**src/rtl/cpu_types_pkg.sv**
```systemverilog
// Shared CPU types used by the instruction cache.
//   word_t          : 32-bit machine word
//   ICACHE_SETS     : default number of direct-mapped frames
//   icache_frame_t  : one cache frame (valid, tag, data word)
//   icache_state_t  : cache controller states
package cpu_types_pkg;

    typedef logic [31:0] word_t;

    localparam int ICACHE_SETS = 16;

    // The tag field is sized for the smallest legal cache (2 sets, 29-bit
    // tag). Larger caches store their narrower tag zero-extended, so the
    // unused upper bits are constant and trim away.
    localparam int ICACHE_TAG_MAX_W = 29;

    typedef struct packed {
        logic                        valid;
        logic [ICACHE_TAG_MAX_W-1:0] tag;
        word_t                       data;
    } icache_frame_t;

    typedef enum logic {
        IDLE  = 1'b0,
        FETCH = 1'b1
    } icache_state_t;

endpackage

```
**src/rtl/icache_if.sv**
```systemverilog
// Instruction cache bus bundle.
//   Datapath side : imemREN, imemaddr (to cache); ihit, imemload (from cache)
//   Memory side   : iREN, iaddr (from cache); iwait, iload (to cache)
// Modport slave is the cache's view; modport master is the view of whatever
// drives the datapath request and answers the memory request.
interface icache_if;
    import cpu_types_pkg::*;

    logic  imemREN;
    word_t imemaddr;
    logic  ihit;
    word_t imemload;
    logic  iREN;
    word_t iaddr;
    logic  iwait;
    word_t iload;

    modport slave (
        input  imemREN, imemaddr, iwait, iload,
        output ihit, imemload, iREN, iaddr
    );

    modport master (
        output imemREN, imemaddr, iwait, iload,
        input  ihit, imemload, iREN, iaddr
    );

endinterface

```
**src/rtl/icache.sv**
```systemverilog
// Direct-mapped, one-word-per-frame instruction cache.
//   CLK : rising-edge clock
//   RST : asynchronous active-high reset (clears valid bits, FSM, miss address)
//   bus : icache_if.slave -- datapath request/response and memory fill port
// Hits are answered combinationally in IDLE. A miss latches the word address
// and moves to FETCH, which holds iREN until iwait drops, writes the frame on
// that edge and returns to IDLE, where the request is re-evaluated and hits.
module icache
    import cpu_types_pkg::*;
#(
    parameter int SETS = ICACHE_SETS
) (
    input  logic     CLK,
    input  logic     RST,
    icache_if.slave  bus
);

    localparam int IW = $clog2(SETS);
    localparam int TW = 30 - IW;

    icache_state_t state_reg, state_next;
    word_t         miss_addr_reg, miss_addr_next;
    logic          fill_en;

    logic [IW-1:0] rd_index, fill_index;
    logic [TW-1:0] rd_tag, fill_tag;

    icache_frame_t frames [SETS];

    // Byte-offset bits of the request are meaningless for word fetches.
    logic unused_addr_bits;
    assign unused_addr_bits = ^bus.imemaddr[1:0];

    assign rd_index   = bus.imemaddr[IW+1:2];
    assign rd_tag     = bus.imemaddr[31:IW+2];
    assign fill_index = miss_addr_reg[IW+1:2];
    assign fill_tag   = miss_addr_reg[31:IW+2];

    // One register per frame. Only the valid bit is reset; tag and data are
    // qualified by it and need no reset.
    for (genvar gi = 0; gi < SETS; gi++) begin : g_frame
        icache_frame_t frame_reg;

        always_ff @(posedge CLK or posedge RST) begin
            if (RST) begin
                frame_reg.valid <= 1'b0;
            end else if (fill_en && fill_index == IW'(gi)) begin
                frame_reg <= '{valid: 1'b1,
                               tag:   ICACHE_TAG_MAX_W'(fill_tag),
                               data:  bus.iload};
            end
        end

        assign frames[gi] = frame_reg;
    end

    always_ff @(posedge CLK or posedge RST) begin
        if (RST) begin
            state_reg     <= IDLE;
            miss_addr_reg <= '0;
        end else begin
            state_reg     <= state_next;
            miss_addr_reg <= miss_addr_next;
        end
    end

    always_comb begin
        state_next     = state_reg;
        miss_addr_next = miss_addr_reg;
        fill_en        = 1'b0;
        bus.ihit       = 1'b0;
        bus.imemload   = '0;
        bus.iREN       = 1'b0;
        bus.iaddr      = '0;

        case (state_reg)
            IDLE: begin
                bus.ihit = bus.imemREN && frames[rd_index].valid &&
                           frames[rd_index].tag == ICACHE_TAG_MAX_W'(rd_tag);
                if (bus.ihit) begin
                    bus.imemload = frames[rd_index].data;
                end else if (bus.imemREN) begin
                    miss_addr_next = {bus.imemaddr[31:2], 2'b00};
                    state_next     = FETCH;
                end
            end
            FETCH: begin
                // The fill always completes for the latched address, whatever
                // the datapath does meanwhile; IDLE always follows a fill, so
                // back-to-back iREN requests cannot occur.
                bus.iREN  = 1'b1;
                bus.iaddr = miss_addr_reg;
                if (!bus.iwait) begin
                    fill_en    = 1'b1;
                    state_next = IDLE;
                end
            end
            default: state_next = IDLE;
        endcase
    end

endmodule

```
**src/flat_wrapper.sv**
```systemverilog
// flat-port wrapper written by rule: the top's interface ports become plain ports
module icache_flat import cpu_types_pkg::*;
#(
    parameter int SETS = ICACHE_SETS
)
  (CLK, RST, bus_imemREN, bus_imemaddr, bus_iwait, bus_iload, bus_ihit, bus_imemload, bus_iREN, bus_iaddr);
  icache_if bus_i ();
  input  logic CLK;
  input  logic RST;
  input wire logic [$bits(bus_i.imemREN)-1:0] bus_imemREN;
  input wire logic [$bits(bus_i.imemaddr)-1:0] bus_imemaddr;
  input wire logic [$bits(bus_i.iwait)-1:0] bus_iwait;
  input wire logic [$bits(bus_i.iload)-1:0] bus_iload;
  output wire logic [$bits(bus_i.ihit)-1:0] bus_ihit;
  output wire logic [$bits(bus_i.imemload)-1:0] bus_imemload;
  output wire logic [$bits(bus_i.iREN)-1:0] bus_iREN;
  output wire logic [$bits(bus_i.iaddr)-1:0] bus_iaddr;
  assign bus_i.imemREN = bus_imemREN;
  assign bus_i.imemaddr = bus_imemaddr;
  assign bus_i.iwait = bus_iwait;
  assign bus_i.iload = bus_iload;
  assign bus_ihit = bus_i.ihit;
  assign bus_imemload = bus_i.imemload;
  assign bus_iREN = bus_i.iREN;
  assign bus_iaddr = bus_i.iaddr;
  icache #(.SETS(SETS)) u_core (.CLK(CLK), .RST(RST), .bus(bus_i));
endmodule
```
**config.mk**
```make
export PLATFORM = asap7
export DESIGN_NAME = icache_flat
export DESIGN_NICKNAME = d
export VERILOG_FILES = /design/src/rtl/cpu_types_pkg.sv /design/src/rtl/icache_if.sv /design/src/rtl/icache.sv /design/src/flat_wrapper.sv
export SDC_FILE = /design/constraint.sdc
export NUM_CORES = 1
export LEC_CHECK = 0
export ABC_AREA = 1
export BUFFER_PORTS_ARGS = -buffer_cell BUFx4_ASAP7_75t_R
export CAP_MARGIN = 40
export CORE_MARGIN = 1.2
export CORE_UTILIZATION = 55
export CORNER = TC
export CTS_BUF_LIST = BUFx8_ASAP7_75t_R
export DETAILED_ROUTE_END_ITERATION = 7
export GPL_ROUTABILITY_DRIVEN = 1
export PLACE_DENSITY = 0.77
export SLEW_MARGIN = 25
export SYNTH_ARGS = -nofsm -noshare
export SYNTH_HDL_FRONTEND = slang
export SYNTH_SLANG_ARGS = --single-unit
```
**constraint.sdc**
```tcl
# times in ps, capacitances in fF
create_clock -name CLK -period 400 [get_ports CLK]
set_clock_uncertainty 10 [all_clocks]
set_input_delay 40 -clock CLK [delete_from_list [all_inputs] [get_ports CLK]]
set_output_delay 40 -clock CLK [all_outputs]
set_load 1 [all_outputs]
```
**After elaboration in Yosys (flattened, before gate mapping)**

Index checks and enable logic that the tools add are counted.

- Register bits after elaboration: 975
- Input bits: 68
- Output and inout port bits: 66
- Word-level logic and storage cells: 121

- Magnitude comparators: 1
- Equality and inequality tests: 16
- Muxes and demuxes: 14
- Bitwise operators: 4
- Reduce and logical (&&, ||, !) cells: 36

Operator list:

| operator | number |
|---|---|
| 62-bit binary-select mux with 4-bit select | 1 |
| 62-bit 2-to-1 mux | 2 |
| 32-bit 2-to-1 mux | 3 |
| 4-bit equality test, second input constant | 8 |
| 2-bit AND reduction | 16 |
| 29-bit by 26-bit equality test with 1-bit output | 1 |
| 1-bit logical AND | 18 |
| 4-bit by 3-bit equality test with 1-bit output, second input constant | 4 |
| 4-bit by 2-bit equality test with 1-bit output, second input constant | 2 |
| 1-bit 2-to-1 mux | 7 |
| 5-bit >= comparator, second input constant | 1 |
| 4-bit NOT with 5-bit output | 1 |
| 4-bit by 1-bit equality test with 1-bit output, second input constant | 1 |
| 4-bit logical NOT | 1 |
| 1-bit NOT | 3 |
| 3-bit AND reduction | 1 |
| 1-bit one-hot mux with 2 select lines | 1 |

**Logic depth before layout (Yosys ltp)**

Gate-level depths: netlist of run 1.

- Depth in word-level cells: 8
- Mapped depth: 19
- Mapped depth without buffers: 15

**Worst setup path after synthesis of run 1**

No wires, ideal clock.

- Kind: input -> output
- Start: in bus_imemaddr[3]
- End: out bus_imemload[0]
- Data arrival time: 367.5 ps
- Data required time: 350.0 ps
- Slack: -17.5 ps
- Cell stages on the path: 16
- Buffers on the path: 4
- Cells stage by stage: BUFx6f > INVx4 > BUFx4f > BUFx3 > OAI21x1 > OAI21x1 > OAI21x1 > NOR2x1 > NOR2x1 > XOR2x2 > NOR2x1 > NAND2x1 > NOR3x1 > NAND3x2 > BUFx12f > NOR2x2

- Longest elaborated chain between the ends: 8
- Elaborated cells on any way between the ends: 9
- Classes of those cells: 1 x eq/ne; 5 x mux; 1 x bitwise; 2 x reduce/logical

RTL lines:

| what | RTL line | source |
|---|---|---|
| start: declaration | flat_wrapper.sv:11 | `input wire logic [$bits(bus_i.imemaddr)-1:0] bus_imemaddr;` |
| 4-bit NOT with 5-bit output (implied by the code) * | icache.sv:78, icache.sv:79, icache.sv:81 |  |
| 62-bit binary-select mux with 4-bit select * | icache.sv:78, icache.sv:79, icache.sv:81 |  |
| 62-bit 2-to-1 mux (implied by the code) * (2 in series) | icache.sv:78 | `bus.ihit = bus.imemREN && frames[rd_index].valid &&` |
| 29-bit by 26-bit equality test with 1-bit output or 1-bit logical AND (tied branches) | icache.sv:79, icache.sv:78 |  |
| 1-bit logical AND | icache.sv:78 |  |
| 32-bit 2-to-1 mux * | icache.sv:80 | `if (bus.ihit) begin` |
| 32-bit 2-to-1 mux * | icache.sv:76 | `case (state_reg)` |
| end: declaration | flat_wrapper.sv:15 | `output wire logic [$bits(bus_i.imemload)-1:0] bus_imemload;` |

Every way passes the cells marked *; elsewhere a longest branch is shown, timed or not. The select of a mux whose other input is x is not followed.

**Final worst setup path of run 1**

- Start: reg u_core.g_frame[14].frame_reg, in the netlist u_core.frames[101]
- End: out bus_imemload[21]

- Longest elaborated chain between the ends: 7

RTL lines:

| what | RTL line | source |
|---|---|---|
| start: declaration | icache.sv:42 | `icache_frame_t frame_reg;` |
| start signal: assignment | icache.sv:48 | `frame_reg <= '{valid: 1'b1,` |
| 62-bit binary-select mux with 4-bit select | icache.sv:79 | `frames[rd_index].tag == ICACHE_TAG_MAX_W'(rd_tag);` |
| 62-bit 2-to-1 mux (2 in series) | - |  |
| 29-bit by 26-bit equality test with 1-bit output | icache.sv:79 |  |
| 1-bit logical AND | icache.sv:78 |  |
| 32-bit 2-to-1 mux | icache.sv:80 |  |
| 32-bit 2-to-1 mux | icache.sv:76 |  |

No other way between the ends. The select of a mux whose other input is x is not followed.

==> reports/summary.txt, run 1 <==
status: finished, violations left
failing checks: setup timing
critical path class: register to output port
worst setup margin: -133.7 ps
first-pass GRT wire length: 25,530 microns
Startpoint Class: register
Max VDD drop: 0.004783 V
Synth area leaders: DFFHQNx1 37%, NAND2x1 14%, OA21x2 11%
CTS tree: done
ANT nets after route: 0
hold slack: 10.71 ps
fraction of layout cells with a size suffix above 1: 31.87%
M4 wire length: 1887 microns
layout net count: 6,509
Final setup viols: 64
Final Critical Period: 533.7 ps
CORE AREA: 1299 sq um
Post-Syn Instances: 5,807
max_slew headroom: 33.12%
crit-path max FO: 7
dominant cell by count in the synthesized netlist: NAND2x1
Cell Pwr Density: 13,150 nW/um^2
via count: 52.82k
Pleak: 776.9 nW
clk sinks: 975
first-pass iteration count of the detailed router: 4
Period Utilization, post-route: 133.4%
Layout area overhead: 13.97%
Clock Path Buffers: 3
RSZ-0062 raised after global routing: true
root buffer cell: BUFx8
routability cong.: 0.5854
total CTS buffers: 112
Max Clock Freq: 1874 MHz
hpwl dp: 10,770 microns
Skew-Pair Late Insertion Delay: 105 ps
Worst-Margin Slew: 214.0 ps
asr flop ratio synth: 4.821%
final wirelength: 16,830 microns
Req. time, crit path: 350 ps
drt wl/cell: 2.450 microns
top cells by count, synth: 1,158 x NAND2x1, 928 x DFFHQNx1, 831 x AO21x1
fin. max-slew vios: 0
max reg flops: 944
Seq/Total Area, Yosys: 39.91%
IO buf count: 129
ant diodes: 0
Synth Flop Type: DFFHQNx1
Distinct cells, synth: 34
Die Y: 38.65 microns
number of I/O pins: 134
vias in the first global route: 47.17k
Die ar.: 1494 sq um
Initial DRC Count: 903
Chip Width: 38.65 microns
final instance area: 823.7 sq um
Hold Vio Cnt, Final: 0
Clock Pin Slew Worst Setup and Hold Paths: 17 ps
GR Util All Layers: 13.24%
DRC Markers: 0
Critical Path AT: 484 ps
routed length on M2: 6181 microns
Initial Util: 55.63%
global route total overflow: 0
area leader, netlist: DFFHQNx1
CTS HTree Levels: 3
largest net degree at the start of global routing: 108
CP Capture Type: output port
worst min path class: primary input to register
max cap viols: 0
Synth Register Bits: 975
Ys Warns: 17
Mapped Area: 722.7 sq um
vias per inst: 7.690
WL M3: 8496 microns
row count: 133
Syn Area/Cell: 0.1245 sq um
placed cell area: 777.2 sq um
post-synth top area share: 37.44%
cell usage in the layout (no fill, tap or decap), types with 153 or more instances in the layout:
cell type	n
NAND2x1	1155
DFFHQNx1	928
AO21x1	831
OA21x2	771
BUFx3	545
INVx1	411
NOR2x1	379
AOI21x1	290
OAI21x1	240
BUFx2	153
layout make-up:
type / count / area [sq um]
tap: 333 / 9.710
clock buffer: 151 / 26.42
inverter: 379 / 17.06
multi-input combinational: 3957 / 379.2
clock inverter: 57 / 3.514
tie: 49 / 2.143
timing repair buffer: 967 / 97.23
fill: 6623 / 475.5
sequential: 975 / 288.4
power by group:
group | switching, mW | internal [mW] | leakage, nW
clock network | 1.07 | 1.30 | 38.6
registers | 0.608 | 4.48 | 212
logic | 1.39 | 1.99 | 526
through the flow:
step / instances / TNS, ps / power (mW) / setup WS (ps) / utilization, %
2_1_floorplan: 5854 / 0 / 7.707 / 0.2992 / -
6_report: 6868 / -4947 / 10.83 / -133.7 / 63.40
3_3_place_gp: 6481 / -5524 / 8.427 / -112.3 / 59.80
5_1_grt: 6868 / -5891 / 11.12 / -156.3 / 63.40
3_5_place_dp: 6482 / -5702 / 8.469 / -113.8 / 59.82
4_1_cts: 6848 / -4533 / 10.80 / -140.9 / 63.14
worst paths after layout:
| path | from | endpoint | slack (ps) | depth (start not counted) |
|---|---|---|---|---|
| worst max-delay path | u_core.frames[101]$_DFFE_PP_ | bus_imemload[21] | -134 | 16 |
| worst min-delay path | bus_imemaddr[14] | u_core.miss_addr_reg[14]$_DFFE_PP0P_ | 11 | 6 |
| worst max register to register | u_core.frames[796]$_DFFE_PP_ | u_core.miss_addr_reg[18]$_DFFE_PP0P_ | -36 | 17 |
| worst min register to register | u_core.frames[695]$_DFFE_PP_ | u_core.frames[695]$_DFFE_PP_ | 55 | 2 |
| max in group asynchronous | RST | u_core.miss_addr_reg[29]$_DFFE_PP0P_ | 286 | 5 |
| min in group asynchronous | RST | u_core.frames[247]$_DFFE_PP0P_ | 36 | 5 |
repair_timing:
action	4_1_cts	5_1_grt
hold buffers	153	1
setup buffers	4	16
endpoints found under the hold margin	561	1
pin swaps	15	46
cloned	2	5
setup endpoints to repair	33	73
resized for setup	52	41
critical path, cell delays in order, from the launching register on:
cell and delay, ps:
DFFHQNx1 59, NOR2x1 17, OAI21x1 17, BUFx3 21, AOI21x1 9, NAND2x1 18, NAND3x1 18, AND2x2 28
NAND2x1 15, NOR2x1 13, NAND2x1 16, NOR2x1 21, NAND3x2 22, BUFx3 25, BUFx12f 17, NOR2x2 14
BUFx4 27
kinds of logic (layout without fill, tap and decap cells):
kind of cell	count (synthesis)	count (layout)	share of synthesized area, %
AO/OA/AOI/OAI	2148	2148	29.79
buffers and inverters	873	1554	7.738
flip-flops	975	975	39.91
XOR/XNOR	6	6	0.1331
AND/OR/NAND/NOR	1803	1803	22.42
other	2	49	0.01210
per-layer routing:
metal | vias up | part of all wire (%) | GRT usage [%]
M3 | 3204 | 50 | 28.28
M2 | 29210 | 37 | 32.02
M5 | 2 | 1.5 | 1.571
M4 | 263 | 11 | 2.191
M6 | 0 | 0.018 | 0
M1 | 20140 | - | -
M7 | - | 0 | 0
Power figures use the tool's default switching activity.
==> inputs of run 2 (changes only) <==
CORE_MARGIN = 2.5   (was 1.2)
==> reports/summary.txt, run 2 (synthesis gave the netlist of run 1 again) <==
RSZ-0062 raised after global routing: true
clk sinks: 975 (unchanged)
failing checks: setup timing
Chip Width: 41.25 microns (+6.7%)
global route total overflow: 0 (unchanged)
Req. time, crit path: 350 ps (about the same)
net switching power: 3.059 mW (-0.30%)
Worst-Margin Slew: 250.2 ps (+36.16 ps)
sw frac: 28.17% (-0.15 points)
register area: 288.4 sq um (unchanged)
most common cell after layout, fill and taps aside: NAND2x1
max cap viols: 0 (unchanged)
Initial Util: 55.63% (unchanged)
routability cong.: 0.5937 (+1.4%)
via count: 52.78k (-0.064%)
Cell Pwr Density: 13,130 nW/um^2 (-0.17%)
final instance area: 827.1 sq um (+0.41%)
total CTS buffers: 113 (+0.89%)
CORE AREA: 1299 sq um (unchanged)
Clock Path Buffers: 3 (unchanged)
vias per inst: 7.673 (-0.22%)
Startpoint Class: register
placed cell area: 778.3 sq um (+0.14%)
worst min path class: primary input to register
ANT nets after route: 0 (unchanged)
Combinational Power Share: 31.2% (about the same)
CTS HTree Levels: 3 (unchanged)
Flop pwr share: 46.8% (about the same)
ant diodes: 0 (unchanged)
Hold Vio Cnt, Final: 0 (unchanged)
Clock Pin Slew Worst Setup and Hold Paths: 15 ps (-2 ps)
Inst Count DP: 6,496 (+0.22%)
GR Util All Layers: 11.85% (-1.4 points)
fin. max-slew vios: 0 (unchanged)
drt wl/cell: 2.514 microns (+2.6%)
largest net degree at the start of global routing: 127 (+18%)
slowest stage delay, CP: 48 ps (-11 ps)
hpwl dp: 11,260 microns (+4.5%)
status: finished, violations left
Final setup viols: 50 (-22%)
DRC Markers: 0 (unchanged)
CTS tree: done
worst reg-to-reg setup slack: -15 ps (+20 ps)
Skew-Pair Late Insertion Delay: 104 ps (about the same)
final wirelength: 17,290 microns (+2.8%)
IO buf count: 129 (unchanged)
Pint: 7.800 mW (+0.45%)
Final Instance Count excl. Fillers: 6,879 (+0.16%)
Max VDD drop: 0.005004 V (+4.6%)
first-pass iteration count of the detailed router: 4 (unchanged)
max reg flops: 944 (unchanged)
most frequent cells in the layout: 1,138 x NAND2x1, 928 x DFFHQNx1, 831 x AO21x1
Core Util, Final: 63.66% (+0.26 points)
layout net count: 6,517 (+0.12%)
Period Utilization, post-route: 134.3% (+0.93 points)
Die Y: 41.25 microns (+6.7%)
Crit-path slowest cell: DFFHQNx1
fraction of layout cells with a size suffix above 1: 32.00% (+0.13 points)
cells along the critical path: INVx1 > OA21x2 > NAND2x1 > NAND2x1 > INVx1 > NOR2x1 > NOR2x1 > XOR2x2 > NOR2x1 > NAND2x1 > NOR3x1 > NAND3x2 > BUFx6f > BUFx12f > NOR2x2 > BUFx6f
Pleak: 784.1 nW (+0.93%)
Critical Path AT: 487 ps (+4 ps)
crit-path max FO: 6 (-1)
root buffer cell: BUFx8
vias in the first global route: 47.31k (+0.31%)
area of the multi-input gates: 379.8 sq um (+0.16%)
Final Critical Period: 537.4 ps (+3.707 ps)
Max Clock Freq: 1861 MHz (-0.69%)
critical path class: register to output port
first-pass GRT wire length: 26,190 microns (+2.6%)
max_slew headroom: 21.82% (-11 points)
Initial DRC Count: 924 (+2.3%)
Die ar.: 1702 sq um (+14%)
hold slack: 12.49 ps (+1.778 ps)
Layout area overhead: 14.44%
clock share of power: 22.0% (about the same)
number of I/O pins: 134 (unchanged)
fillcell total: 6,468 (-2.3%)
row count: 133 (unchanged)
worst setup margin: -137.4 ps (-3.707 ps)
CP Capture Type: output port
## run 2: changes by cell type in the layout (fill, tap and decap cells not counted), moves of 7 or more
cell	previous run	this run
INVx2	14	5
NAND2x2	4	21
BUFx12f	6	13
INVx1	411	419
BUFx4	104	93
BUFx6f	140	162
NAND2x1	1155	1138
NOR2x1	379	388
NOR2x2	41	32
BUFx3	545	535
## run 2: path summary, 6_finish.rpt
path	from	endpoint	cells after the start
setup / recovery	u_core.frames[798]$_DFFE_PP_	bus_imemload[25]	16
hold / removal	bus_imemaddr[11]	u_core.miss_addr_reg[11]$_DFFE_PP0P_	6
setup reg to reg	u_core.frames[901]$_DFFE_PP_	u_core.miss_addr_reg[25]$_DFFE_PP0P_	16
hold reg to reg	u_core.frames[931]$_DFFE_PP_	u_core.frames[931]$_DFFE_PP_	2
max in group asynchronous	RST	u_core.miss_addr_reg[24]$_DFFE_PP0P_	5
min in group asynchronous	RST	u_core.miss_addr_reg[3]$_DFFE_PP0P_	5
## run 2: per-stage QoR
step	setup WS (ps)	setup TNS (ps)	total power, mW
CTS	-138.1	-4460	10.83
global placement	-110.8	-5576	8.420
global route	-157.5	-5452	11.15
floorplan	0.2992	0	7.707
finish	-137.4	-4532	10.86
detailed placement	-111.0	-5585	8.464
## run 2: per-layer routing
layer	up-vias	track usage, %	wire length [microns]
M6	0	0	0
M7	-	0	0
M4	278	2.190	1942
M2	29170	27.79	6166
M5	0	1.831	370
M3	3178	25.33	8814
M1	20160	-	-
## run 2: final cells by class
| class | count | share of cell area [%] |
|---|---|---|
| multi-input combinational | 3957 | 45.92 |
| sequential | 975 | 34.87 |
| timing repair buffer | 974 | 12.02 |
| clock buffer | 156 | 3.300 |
| inverter | 379 | 2.062 |
| tap | 333 | 1.174 |
| clock inverter | 56 | 0.3966 |
| tie | 49 | 0.2591 |
## run 2: power groups by stage
stage          logic (mW)  registers (mW)  clock network, mW
2_1_floorplan        2.61            5.10                  0
3_3_place_gp         3.26            5.16                  0
3_5_place_dp         3.29            5.17                  0
4_1_cts              3.35            5.08               2.40
5_1_grt              3.53            5.13               2.50
6_report             3.38            5.08               2.39
## run 2: repair_timing
| action | in CTS | in global routing |
|---|---|---|
| gates cloned | 2 | 4 |
| pin swaps | 26 | 46 |
| hold buffers | 151 | 0 |
| hold endpoints to repair | 562 | 0 |
| setup endpoints to repair | 46 | 64 |
| gates resized for setup | 90 | 41 |
| setup buffers | 8 | 6 |
## run 2: worst max-delay path: cells and delay by family (launching register included)
family	cells	cell delay, ps
xor gates and xnor gates	1	36
and+or+nand+nor	9	161
AOI/OAI and AO/OA	1	24
DFF	1	48
buffers and inverters	5	102
==> inputs of run 3 (changes only) <==
CORE_UTILIZATION = 58   (was 55)
PLACE_DENSITY = 0.8   (was 0.77)
==> reports/summary.txt, run 3 (synthesis gave the netlist of run 1 again) <==
Pint: 7.704 mW (-1.2%)
WP buf/inv: 4 (-1)
total CTS buffers: 113 (unchanged)
Initial DRC Count: 903 (-2.3%)
CTS tree: done
fin. max-slew vios: 0 (unchanged)
clk sinks: 975 (unchanged)
routed length on M2: 6010 microns (-2.5%)
Pleak: 784.3 nW (about the same)
sw frac: 28.56% (+0.40 points)
hold slack: 9.359 ps (-3.133 ps)
Clock Pin Slew Worst Setup and Hold Paths: 16 ps (about the same)
hpwl dp: 10,730 microns (-4.7%)
Cell Pwr Density: 13,040 nW/um^2 (-0.66%)
IO buf count: 129 (unchanged)
row count: 130 (-2.3%)
Core Util, Final: 66.81% (+3.1 points)
first-pass GRT wire length: 25,800 microns (-1.5%)
largest net degree at the start of global routing: 135 (+6.3%)
Placement Setup Slack: -111.5 ps (-0.4890 ps)
worst setup margin: -142.7 ps (-5.291 ps)
M4 wire length: 2047 microns (+5.4%)
final instance area: 826.9 sq um (about the same)
Inst Count DP: 6,445 (-0.79%)
DRC Markers: 0 (unchanged)
most frequent cells in the layout: 1,127 x NAND2x1, 928 x DFFHQNx1, 831 x AO21x1
Max Clock Freq: 1843 MHz (-0.97%)
first-pass iteration count of the detailed router: 4 (unchanged)
Final setup viols: 50 (unchanged)
vias in the first global route: 47.03k (-0.60%)
vias per inst: 7.700 (+0.36%)
Die ar.: 1624 sq um (-4.6%)
CP delay by family, top: simple AND/OR/NAND/NOR gates
Hold Vio Cnt, Final: 0 (unchanged)
Critical Path AT: 493 ps (+5 ps)
fraction of layout cells with a size suffix above 1: 31.83% (-0.17 points)
drt wl/cell: 2.472 microns (-1.7%)
register area: 288.4 sq um (unchanged)
most common cell after layout, fill and taps aside: NAND2x1
layout net count: 6,486 (-0.48%)
Worst-Margin Slew: 225.2 ps (-25.03 ps)
final wirelength: 16,900 microns (-2.3%)
failing checks: setup timing
Clock Path Buffers: 3 (unchanged)
Startpoint Class: register
ant diodes: 0 (unchanged)
Initial Util: 58.39% (+2.8 points)
Req. time, crit path: 350 ps (about the same)
Flop pwr share: 47.1% (+0.3 points)
CP Capture Type: output port
CTS HTree Levels: 3 (unchanged)
worst min path class: primary input to register
net switching power: 3.081 mW (+0.72%)
final setup TNS: -4573 ps (-41.03 ps)
status: finished, violations left
routability cong.: 0.5843 (-1.6%)
number of I/O pins: 134 (unchanged)
clock share of power: 21.4% (-0.6 points)
cells along the critical path: INVx2 > NAND2x1 > AOI21x1 > OAI21x1 > NOR2x1 > NOR3x1 > NOR2x1 > NAND2x1 > NOR2x1 > NAND2x1 > NOR2x1 > NAND3x2 > BUFx12f > BUFx12f > NOR2x2 > BUFx6f
Final Critical Period: 542.7 ps (+5.291 ps)
area of the multi-input gates: 380.3 sq um (+0.15%)
root buffer cell: BUFx8
Skew-Pair Late Insertion Delay: 106 ps (+2 ps)
placed cell area: 776.4 sq um (-0.25%)
max cap viols: 0 (unchanged)
slowest stage delay, CP: 54 ps (+6 ps)
GR Util All Layers: 12.24% (+0.39 points)
Layout area overhead: 14.41% (about the same)
Max VDD drop: 0.004738 V (-5.3%)
Combinational Power Share: 31.5% (+0.3 points)
Die Y: 40.30 microns (-2.3%)
Period Utilization, post-route: 135.7% (+1.3 points)
Crit-path slowest cell: DFFHQNx1
WL M3: 8468 microns (-3.9%)
Chip Width: 40.30 microns (-2.3%)
Final Instance Count excl. Fillers: 6,838 (-0.60%)
Power, Total: 10.78 mW (-0.68%)
critical path class: register to output port
max_slew headroom: 29.64% (+7.8 points)
ANT nets after route: 0 (unchanged)
CORE AREA: 1238 sq um (-4.7%)
crit-path max FO: 6 (unchanged)
global route total overflow: 0 (unchanged)
fillcell total: 6,094 (-5.8%)
max reg flops: 944 (unchanged)
critical path's most frequent cell: NOR2x1
via count: 52.66k (-0.24%)
RSZ-0062 raised after global routing: true
run 3: cell count changes in the layout (fill, tap and decap cells not counted), sizes merged:
cell and delta:
INV +9, CKINVDC +2, BUF -45
run 3: power groups by stage:
stage	Sequential (mW)	Clock [mW]	Combinational (mW)
floorplan	5.10	0	2.61
global placement	5.16	0	3.26
detailed placement	5.17	0	3.29
CTS	5.08	2.31	3.35
global route	5.12	2.41	3.54
finish	5.08	2.31	3.40
run 3: timing repair:
| action | in CTS | in global routing |
|---|---|---|
| hold endpoints to repair | 557 | 6 |
| pin swaps | 28 | 57 |
| setup buffers | 7 | 10 |
| gates resized for setup | 83 | 57 |
| cloned | 2 | 4 |
| setup endpoints to repair | 33 | 59 |
| hold buffers | 155 | 6 |
run 3: layer usage:
layer,part of all wire (%),global-route usage (%)
M5,2.2,1.905
M4,12,2.575
M3,50,25.70
M6,0,0
M7,0,0
M2,36,29.03
run 3: tightest hold or removal path: cells and delay by family:
family                 cells  cell delay [ps]
and+or+nand+nor            2               15
buffers and inverters      4               82
run 3: area by class of cell:
| class | instances | share of cell area [%] |
|---|---|---|
| timing repair buffer | 943 | 12.09 |
| sequential | 975 | 34.88 |
| clock inverter | 67 | 0.5484 |
| tie | 49 | 0.2592 |
| inverter | 379 | 2.065 |
| clock buffer | 142 | 3.005 |
| multi-input combinational | 3957 | 46.00 |
| tap | 326 | 1.150 |
run 3: path summary, 6_finish.rpt:
| path | slack (ps) | to | depth (start not counted) | startpoint |
|---|---|---|---|---|
| max | -143 | bus_imemload[22] | 16 | u_core.frames[99]$_DFFE_PP_ |
| max reg2reg | -10 | u_core.miss_addr_reg[24]$_DFFE_PP0P_ | 19 | u_core.frames[592]$_DFFE_PP_ |
| min | 9 | u_core.miss_addr_reg[29]$_DFFE_PP0P_ | 6 | bus_imemaddr[29] |
| max in group asynchronous | 245 | u_core.miss_addr_reg[21]$_DFFE_PP0P_ | 7 | RST |
| min in group asynchronous | 24 | u_core.miss_addr_reg[5]$_DFFE_PP0P_ | 5 | RST |
| min reg2reg | 55 | u_core.frames[565]$_DFFE_PP_ | 2 | u_core.frames[565]$_DFFE_PP_ |
